==> src/rtl/pc_gen.sv <==
// Fetch-stage PC generator: PC register, redirect targets, exception/eret
// arbitration, stall-time redirect buffering and IF/ID flush pulse.
module pc_gen #(
  parameter int unsigned PC_W       = 32,
  parameter logic [31:0] RESET_PC   = 32'h0000_3000,
  parameter logic [31:0] EXC_VECTOR = 32'h0000_4180
) (
  input  logic            clk,
  input  logic            rst,
  input  logic            stall,
  input  logic            exc_req,
  input  logic            eret,
  input  logic [PC_W-1:0] epc_in,
  input  logic            redirect_valid,
  input  logic [1:0]      redirect_kind,
  input  logic            br_taken,
  input  logic [15:0]     br_imm,
  input  logic [25:0]     j_addr,
  input  logic [PC_W-1:0] reg_in,
  input  logic [PC_W-1:0] base_pc,
  output logic [PC_W-1:0] pc,
  output logic [PC_W-1:0] pc_plus4,
  output logic            flush,
  output logic            pc_misalign
);

  typedef enum logic [1:0] {
    K_NONE = 2'b00,
    K_BR   = 2'b01,
    K_J    = 2'b10,
    K_JR   = 2'b11
  } kind_e;

  localparam logic [PC_W-1:0] RST_PC = PC_W'(RESET_PC);
  localparam logic [PC_W-1:0] EXC_PC = PC_W'(EXC_VECTOR);

  logic [PC_W-1:0] pc_q, pc_d;
  logic            flush_q, flush_d;
  logic            mis_q, mis_d;
  logic            pend_vld_q, pend_vld_d;
  logic [PC_W-1:0] pend_tgt_q, pend_tgt_d;

  logic [PC_W-1:0] b4;
  logic [PC_W-1:0] br_off;
  logic [PC_W-1:0] live_tgt;
  logic            live_hit;
  logic            eff_hit;
  logic [PC_W-1:0] eff_tgt;
  kind_e           kind;

  assign kind     = kind_e'(redirect_kind);
  assign b4       = base_pc + PC_W'(4);
  assign br_off   = {{(PC_W-18){br_imm[15]}}, br_imm, 2'b00};
  assign pc_plus4 = pc_q + PC_W'(4);

  always_comb begin
    live_hit = 1'b0;
    live_tgt = b4;
    unique case (kind)
      K_NONE: begin
        live_hit = 1'b0;
        live_tgt = b4;
      end
      K_BR: begin
        live_hit = redirect_valid & br_taken;
        live_tgt = b4 + br_off;
      end
      K_J: begin
        live_hit = redirect_valid;
        live_tgt = {b4[PC_W-1:28], j_addr, 2'b00};
      end
      K_JR: begin
        live_hit = redirect_valid;
        live_tgt = reg_in;
      end
    endcase
  end

  // A live redirect is younger than anything buffered, so it wins.
  assign eff_hit = live_hit | pend_vld_q;
  assign eff_tgt = live_hit ? live_tgt : pend_tgt_q;

  always_comb begin
    pc_d       = pc_q;
    flush_d    = 1'b0;
    pend_vld_d = pend_vld_q;
    pend_tgt_d = pend_tgt_q;
    if (exc_req) begin
      pc_d       = EXC_PC;
      flush_d    = 1'b1;
      pend_vld_d = 1'b0;
    end else if (eret) begin
      pc_d       = epc_in;
      flush_d    = 1'b1;
      pend_vld_d = 1'b0;
    end else if (stall) begin
      if (live_hit) begin
        pend_vld_d = 1'b1;
        pend_tgt_d = live_tgt;
      end
    end else if (eff_hit) begin
      pc_d       = eff_tgt;
      flush_d    = 1'b1;
      pend_vld_d = 1'b0;
    end else begin
      pc_d = pc_plus4;
    end
    mis_d = |pc_d[1:0];
  end

  always_ff @(posedge clk) begin
    if (rst) begin
      pc_q       <= RST_PC;
      flush_q    <= 1'b0;
      mis_q      <= 1'b0;
      pend_vld_q <= 1'b0;
      pend_tgt_q <= '0;
    end else begin
      pc_q       <= pc_d;
      flush_q    <= flush_d;
      mis_q      <= mis_d;
      pend_vld_q <= pend_vld_d;
      pend_tgt_q <= pend_tgt_d;
    end
  end

  assign pc          = pc_q;
  assign flush       = flush_q;
  assign pc_misalign = mis_q;

endmodule

==> config.mk <==
export PLATFORM = ihp-sg13g2
export DESIGN_NAME = pc_gen
export DESIGN_NICKNAME = d
export VERILOG_FILES = /design/src/rtl/pc_gen.sv
export SDC_FILE = /design/constraint.sdc
export NUM_CORES = 1
export LEC_CHECK = 0
export ABC_CLOCK_PERIOD_IN_PS = 2800
export BUFFER_PORTS_ARGS = -buffer_cell sg13g2_buf_2
export CAP_MARGIN = 10
export CORE_MARGIN = 30
export CORE_UTILIZATION = 52
export CTS_CLUSTER_DIAMETER = 60
export DETAILED_ROUTE_END_ITERATION = 7
export PLACE_DENSITY = 0.8
export RECOVER_POWER = 50
export SLEW_MARGIN = 20
export SYNTH_ARGS = -nofsm -noshare
export SYNTH_HDL_FRONTEND = slang
export SYNTH_SLANG_ARGS = --single-unit
==> constraint.sdc <==
create_clock -name clk -period 2.8 [get_ports clk]
set_input_delay 0.7 -clock clk [delete_from_list [all_inputs] [get_ports clk]]
set_output_delay 0.7 -clock clk [all_outputs]
set_load 0.005 [all_outputs]
## Word-level counts from Yosys, hierarchy flattened

Cells that the tools add are included.

| operators by class | value |
|---|---|
| eq/ne operators | 6 |
| bitwise gates (word level) | 4 |
| multiplexer cells | 14 |
| shift operators | 0 |
| div/mod/pow operators | 0 |
| reduce and logical (&&, ||, !) cells | 8 |
| multiply operators | 0 |
| order comparisons | 0 |
| add/subtract/negate cells | 3 |

Operator list:

| kind | number |
|---|---|
| two-way mux 32 bit | 4 |
| case mux 32 bit (4 select lines) | 1 |
| adder 32 x 3 -> 32 bit, second input constant | 2 |
| adder 32 bit | 1 |
| two-way mux 15 bit | 1 |
| two-way mux 1 bit | 7 |
| OR reduction 2 bit | 3 |
| equality test 2 bit, second input constant | 2 |
| inequality test 2 x 1 -> 1 bit, second input constant | 2 |
| inequality test 3 x 1 -> 1 bit, second input constant | 1 |
| case mux 1 bit (3 select lines) | 1 |
| AND reduction 3 bit | 1 |
| OR reduction 3 bit | 1 |
| equality test 2 x 1 -> 1 bit, second input constant | 1 |
| zero test 2 bit | 1 |
| NOT 1 bit | 2 |
| AND reduction 2 bit | 1 |
| nonzero test 2 bit | 1 |
| bitwise AND 1 bit | 1 |
| OR 1 bit | 1 |

| storage, ports and cells | value |
|---|---|
| bits of input ports | 147 |
| bits in latches | 0 |
| memories | 0 |
| RAM bits | 0 |
| memory bits (read-only) | 0 |
| word-level logic and storage cells | 42 |
| flip-flop bits (word level) | 67 |
| output and inout port bits | 66 |

## Longest topological paths before layout

Gate-level depths: netlist (run 1).

| depth | value |
|---|---|
| depth after elaboration | 9 |
| depth in mapped cells | 19 |
| depth with buffers taken out | 12 |

## Least setup slack after synthesis (run 1)

OpenSTA, ideal clock, no wires.

| timing | value |
|---|---|
| path kind | input to register |
| from | input base_pc[13] |
| to | register pend_tgt_q[28] |
| slack | 31 ps |
| library setup time | 128 ps |
| stages on the path | 17 |
| required time | 2672 ps |
| arrival | 2641 ps |
| buffers on the path | 5 |
| cells stage by stage | buf_16 and4_1 buf_8 nand4_1 a221oi_1 or2_1 and4_1 and2_2 buf_8 o21ai_1 buf_4 or2_1 buf_4 a221oi_1 nand3b_1 nand3b_1 o21ai_1 |

| between the ends | value |
|---|---|
| word-level cells in the longest chain between the ends | 4 |

RTL lines:

| element | RTL line | source |
|---|---|---|
| start, declared | 20 | `input logic [PC_W-1:0] base_pc,` |
| adder 32 x 3 -> 32 bit (*) | 52 | `assign b4 = base_pc + PC_W'(4);` |
| adder 32 bit | 66 | `live_tgt = b4 + br_off;` |
| case mux 32 bit (4 select lines) (*) | 59 | `unique case (kind)` |
| two-way mux 32 bit (*) | - |  |
| end signal, assigned | 123 | `pend_tgt_q <= pend_tgt_d;` |
| end, declared | 41 | `logic [PC_W-1:0] pend_tgt_q, pend_tgt_d;` |

Mark *: on every way between the ends. The rest lies on a longest branch, timed or not.
A chain may end at the register's enable or synchronous reset.

## Worst setup path after layout (run 1)

| timing | value |
|---|---|
| from | register pc_q[5], in the netlist pc[5] |
| to | output pc_plus4[28] |

| between the ends | value |
|---|---|
| word-level cells in the longest chain between the ends | 1 |

RTL lines:

| element | RTL line | source |
|---|---|---|
| start, declared | 37 | `logic [PC_W-1:0] pc_q, pc_d;` |
| start signal, assigned | 119 | `pc_q <= pc_d;` |
| adder 32 x 3 -> 32 bit | 54 | `assign pc_plus4 = pc_q + PC_W'(4);` |
| end, declared | 22 | `output logic [PC_W-1:0] pc_plus4,` |

No other way between the ends.

==> implementation parameters, run 1 <==
Parameter                              Value

Yosys
  Library cell occupying the most area in the post-synthesis netlist    dfrbpq_1
  Cell area after synthesis    roughly 0.014 mm2
  Fraction of the yosys area taken by sequential cells    23.77%
  Unique cell type count in the Yosys netlist    38
  Dominant cells by area after synthesis    dfrbpq_1 24%, o21ai_1 8.8%, xnor2_1 6.3%
  Syn avg cell area    about 12 um2
  Yosys synthesis warning count    1
  Synth top area share    23.77%
  Post-Syn Instances    between 1k and 1.5k
  Synthesized flop and latch total    67

Critical path
  Cell with the largest stage delay on the worst path    and3_1
  Crit-path max FO    5
  Startpoint Class    flip-flop
  Critical setup path kind    flip-flop to output pin
  Ordered cell list for the critical path    nand4_1 > nor4_2 > nand4_1 > buf_2 > buf_8 > nor4_2 > and3_1 > and2_2 > nand2_2 > xnor2_1 > buf_2
  CP Depth    11
  Total buffers and inverters traversed by the critical path    3
  Critical path's largest stage delay    ~0.21 ns
  Cell type group with the largest total delay on the critical path    simple AND/OR/NAND/NOR gates
  Worst EP arrival    a little over 2 ns
  Cell depth of the worst flop-to-flop path    15
  Worst setup EP type    output pin
  Required time of the critical path    approximately 2.1 ns

Place
  Half-perimeter wire length after detailed placement    around 35000 um
  Count of input and output buffers    212
  Placement-stage worst setup slack    -0.2872 ns
  Weighted congestion at the end of routability-driven global placement    between 0.5 and 0.6

Cells and area
  Antenna diode count    0
  Final layout net count    ~1.7k
  Ratio of cells with drive above 1 in the final layout    about 18%
  Growth of design area from synthesis to finish    29.08%

Power
  IR drop worst, VDD    just over 3 mV
  Power per unit of standard cell area    between 150 and 200 mW/mm2
  Total power    0.003253 W
  Static Leak    633.4 nW

Timing
  Relative max-transition margin    between 80% and 90%
  Setup Viol. Count Final    0
  Least-Margin Pin Slew    0.4385 ns
  RSZ-0062 raised after global routing    yes
  Number of hold violations in the final report    0
  Peak clock frequency supported by timing    ~370 MHz
  Worst setup slack after layout    a little over 0.07 ns
  Post-layout min period    roughly 2.7 ns
  Clock skew    between 0.004 and 0.005 ns
  Final period util    97.41%
  Number of max-fanout violations in the final report    1
  Pins over their slew limit    0

Floorplan
  DIE AREA    0.04971 mm2
  Die extent in x    223.0 um
  Overall die height    223.0 um
  Area of the core region    0.02645 mm2
  Number of tapcells    0
  Core Rows    43
  Effective utilization at floorplan    roughly 52%
  Count of boundary I/O pins    between 200 and 250

Global route
  Global-route wire length before repair    approximately 62000 um
  Maximum number of pins on one net before global-route repair    17
  Total Routing Usage GR    10.84%
  Antenna violations before repair    0
  Number of global-route vias before repair    9276
  Aggregate global routing overflow    0

Route
  Wire length on Metal3    approximately 20000 um
  Total via count after detailed routing    slightly below 10k
  Routed wire length on Metal4    between 2000 and 2500 um
  Drc violations    0
  Mean routed wirelength per cell    between 20 and 30 um
  Post-detailed-route count of antenna-violating nets    0
  Initial DRC count    just under 700
  Metal2 Wirelength    just over 20000 um
  Routed via count divided by cell count    approximately 6.1
  Total length of routed wires    roughly 42000 um
  First drt pass iteration count    5

Run status
  Failing checks    max-fanout violations
  Status    finished, violations left

Clock network
  Worst-case clock buffer depth    2
  Clock buffer count from CTS    17
  Number of clock sinks seen by CTS    67
  CTS Hold Bufs    0
  Clock tree from TritonCTS    done
  CTS root buf    buf_8
  Clock Pin Slew Worst Setup and Hold Paths    about 0.030 ns
  H-tree depth    4
  Skew-Pair Late Insertion Delay    ~0.30 ns

Hold path
  Class of the worst hold path    flip-flop to flip-flop
  Cell count of the worst hold path    2

Job
  Reported max-cap violation count    0
per-layer routing:
metal | global-route usage, % | part of all wire (%) | vias up
Metal5 | 0 | 0.064 | -
Metal4 | 0.3210 | 5.3 | 6
Metal3 | 17.96 | 46 | 376
Metal2 | 25.94 | 48 | 4393
Metal1 | - | - | 4831
final timing paths:
kind                               startpoint  slack (ns)       endpoint
worst max-delay path                    pc[5]        0.07   pc_plus4[28]
worst min-delay path            pend_tgt_q[3]        0.28  pend_tgt_q[3]
worst max register to register          pc[5]        0.61         pc[31]
worst min register to register  pend_tgt_q[3]        0.28  pend_tgt_q[3]
cell families after synthesis:
kind of cell	share of synthesized area (%)
mux	3.561
compound gates	24.38
other cells	0.05256
xor+xnor	8.200
buf+inv	9.527
flops	23.77
simple gates	30.51
final cells by class:
class / count / area, um2
flip-flops and latches: 67 / 3288
inverters: 55 / 299.4
multi-input cells: 912 / 9241
repair buffers: 440 / 3690
tie cells: 67 / 486.3
fillers: 1417 / 8624
clock buffers: 17 / 749.3
clock inverters: 13 / 70.76
tightest hold or removal path: cells and delay by family (launching register included):
kind,cells,cell delay [ns]
flops,1,0.18
compound gates,1,0.04
simple gates,1,0.04
stage by stage:
step | cell area [um2] | hold slack, ns | TNS [ns] | utilization [%] | instances
global route | 17820 | 0.3005 | -0.6903 | 67.39 | 1571
detailed placement | 16610 | 0.2778 | -2.301 | 62.82 | 1503
floorplan | 14290 | 0.2601 | 0 | - | 1209
global placement | 16610 | 0.2715 | -0.9843 | 62.82 | 1503
CTS | 17450 | 0.2853 | 0 | 65.99 | 1535
finish | 17820 | 0.2829 | 0 | 67.39 | 1571
flip-flops by register name (all words and copies together) (netlist names):
name and count:
pc_misalign 1, pend_vld_q 1, pc 32, pend_tgt_q 32, flush 1
placed cells by master, fill, tap and decap left out, types with 27 or more instances in the layout:
cell      count
a221oi_1     34
xnor2_1      60
dfrbpq_1     64
a21oi_1      92
o21ai_1     134
and2_1       39
a22oi_1      39
buf_1       202
inv_1        68
nor3_1       42
tiehi        67
nand2_1     115
a21o_1       27
nor2_1      103
nand3_1      50
buf_2       231
power by group:
part,switching (W),internal (W),total (W)
combinational,0.000384,0.000283,0.000667
clock,0.000362,0.000868,0.00123
sequential,0.0000220,0.00133,0.00135
repair_timing:
item	4_1_cts	5_1_grt
gates resized for setup	0	25
setup buffers	2	36
hold endpoints to repair	0	0
pin swaps	1	27
endpoints found under the setup margin	5	28
cloned	0	0
synthesized netlist by cell type, drive strengths merged:
cell,number
o21ai,134
nand2,118
buf,108
nor2,108
a21oi,97
dfrbpq,67
xnor2,60
inv,55
nand3,50
nor3,45
and2,41
a22oi,39
a221oi,34
a21o,27
mux2,25
nand2b,21
nor4,20
nand4,19
xor2,18
or2,13
and3,12
nand3b,8
or3,7
and4,6
nor2b,6
or4,3
mux4,1
tiehi,1
(Power assumes the default switching activity.)
==> run 2: changes to the inputs <==
- GPL_TIMING_DRIVEN: unset -> 0
==> implementation parameters, run 2 (synthesis results as in run 1) <==
Parameter                              Value

Route
  Mean routed wirelength per cell    ~30 um
  Total via count after detailed routing    10.27k
  Routed via count divided by cell count    6.547
  Initial DRC count    between 900 and 1k
  Total length of routed wires    ~48000 um
  Drc violations    0
  First drt pass iteration count    5
  Post-detailed-route count of antenna-violating nets    0

Timing
  Worst Hold Margin    slightly below 0.3 ns
  Peak clock frequency supported by timing    roughly 360 MHz
  Clock skew    about 0.014 ns
  Post-layout min period    2.772 ns
  RSZ-0062 raised after global routing    yes
  Pins over their slew limit    0
  Least-Margin Pin Slew    ~0.37 ns
  Worst setup slack after layout    about 0.028 ns
  Number of hold violations in the final report    0
  Setup Viol. Count Final    0
  Number of max-fanout violations in the final report    1
  Relative max-transition margin    between 80% and 90%
  Final period util    approximately 100%

Critical path
  Slack of the worst reg-to-reg path    just under 0.6 ns
  Reg-to-Reg End    pc[25]
  Critical setup path kind    flip-flop to output pin
  Cell depth of the worst flop-to-flop path    14
  Reg-to-reg startpoint    pc[6]
  Cell with the largest stage delay on the worst path    dfrbpq_1
  Crit-path max FO    4
  Worst setup EP type    output pin
  Required time of the critical path    about 2.1 ns
  Critical path's largest stage delay    0.23 ns
  CP startpoint    pc[6]
  Worst EP arrival    ~2.1 ns
  Ordered cell list for the critical path    nand4_1 > nor4_2 > nand4_1 > buf_2 > buf_8 > nor4_2 > and3_2 > and2_2 > nand2_2 > xnor2_1 > buf_2
  Startpoint Class    flip-flop

Floorplan
  Area of the core region    approximately 0.026 mm2
  Count of boundary I/O pins    213
  Effective utilization at floorplan    between 50 and 60%
  Core Rows    43
  Number of tapcells    0
  Die extent in x    between 200 and 250 um
  Overall die height    around 220 um
  DIE AREA    between 0.04 and 0.05 mm2

Clock network
  Clock tree from TritonCTS    done
  H-tree depth    4
  CTS root buf    buf_8
  CTS Hold Bufs    0
  Clock Pin Slew Worst Setup and Hold Paths    approximately 0.03 ns
  Skew-Pair Late Insertion Delay    around 0.30 ns
  Worst-case clock buffer depth    2
  Number of clock sinks seen by CTS    67
  Clock buffer count from CTS    17

Power
  Total power    0.003300 W
  Static Leak    614.3 nW
  IR drop worst, VDD    roughly 4.5 mV
  Power per unit of standard cell area    182.3 mW/mm2

Cells and area
  Fillers    1464
  Commonest non-fill, non-tap cell in the layout    buf_1
  Final layout net count    about 1.7k
  Antenna diode count    0
  Commonest cells after routing, fill and taps aside    241 x buf_1, 170 x buf_2, 134 x o21ai_1
  Ratio of cells with drive above 1 in the final layout    roughly 16%
  Growth of design area from synthesis to finish    31.11%

Global route
  Aggregate global routing overflow    0
  Metal3 capacity usage during global routing    a little under a fifth
  Number of global-route vias before repair    9317
  Maximum number of pins on one net before global-route repair    17
  Total Routing Usage GR    between 10% and 20%
  Metal2 Resource Use GR    between 30% and 40%
  Highest-utilization routing layer at the global route stage    Metal2
  Antenna violations before repair    0
  Global-route wire length before repair    around 67000 um
  Metal4 Use GR    0.9719%

Place
  Count of input and output buffers    180
  Half-perimeter wire length after detailed placement    between 30000 and 40000 um
  Weighted congestion at the end of routability-driven global placement    0.5780
  Placement-stage worst setup slack    -0.6855 ns

Hold path
  Class of the worst hold path    flip-flop to flip-flop
  Worst min-delay path endpoint    pend_tgt_q[30]
  Cell count of the worst hold path    2
  Hold Startpoint    pend_tgt_q[30]

Job
  Reported max-cap violation count    0

Run status
  Status    finished, violations left
  Failing checks    max-fanout violations
run 2: cell types whose count changed in the layout (fill, tap and decap cells not counted), sizes merged:
cell / previous run / this run
buf: 457 / 454
run 2: worst max-delay path by stage:
stage | end | slack [ns] | depth (start not counted)
after global routing | pc[15] | -0.10 | 18
after floorplan | pend_tgt_q[28] | 0.03 | 17
after global placement | pc[27] | -0.37 | 18
after CTS | pc[15] | 0.006 | 18
final | pc_plus4[28] | 0.03 | 11
after detailed placement | pc[27] | -0.69 | 20
run 2: layer usage:
metal   wire, um  vias to the layer above
Metal5       156                        -
Metal2     22060                     4722
Metal4      5126                       23
Metal1         -                     4832
Metal3     20410                      688
run 2: area by class of cell:
class                   instances  area [um2]  area share (%)
clock inverters                13       70.76          0.3908
tie cells                      67       486.3           2.686
multi-input cells             912        9282           51.27
repair buffers                330        2876           15.88
flip-flops and latches         67        3288           18.16
inverters                      55       301.2           1.663
plain buffers                 107        1052           5.812
clock buffers                  17       749.3           4.139
run 2: worst max-delay path: cells and delay by family, from the launching register on:
family                    cells  cell delay [ns]
DFF                           1             0.23
xor gates and xnor gates      1             0.11
and+or+nand+nor               7             1.10
buffers and inverters         3             0.32
run 2: where the power goes:
part	total, W	switching (W)	internal (W)
Sequential	0.00135	0.0000210	0.00133
Clock	0.00124	0.000375	0.000868
Combinational	0.000703	0.000412	0.000290
Total	0.00330	0.000808	0.00249
run 2: repair_timing:
action	4_1_cts	5_1_grt
gates resized for setup	10	43
endpoints found under the setup margin	42	39
pin swaps	20	66
setup buffers	24	63
run 2: per-stage QoR:
stage,TNS (ns),utilization (%),instance area (um2),cells
global route,-1.175,68.46,18110,1568
global placement,-6.287,60.20,15920,1389
detailed placement,-16.63,61.93,16380,1452
finish,0,68.46,18110,1568
CTS,0,65.93,17440,1505
floorplan,0,-,14290,1209
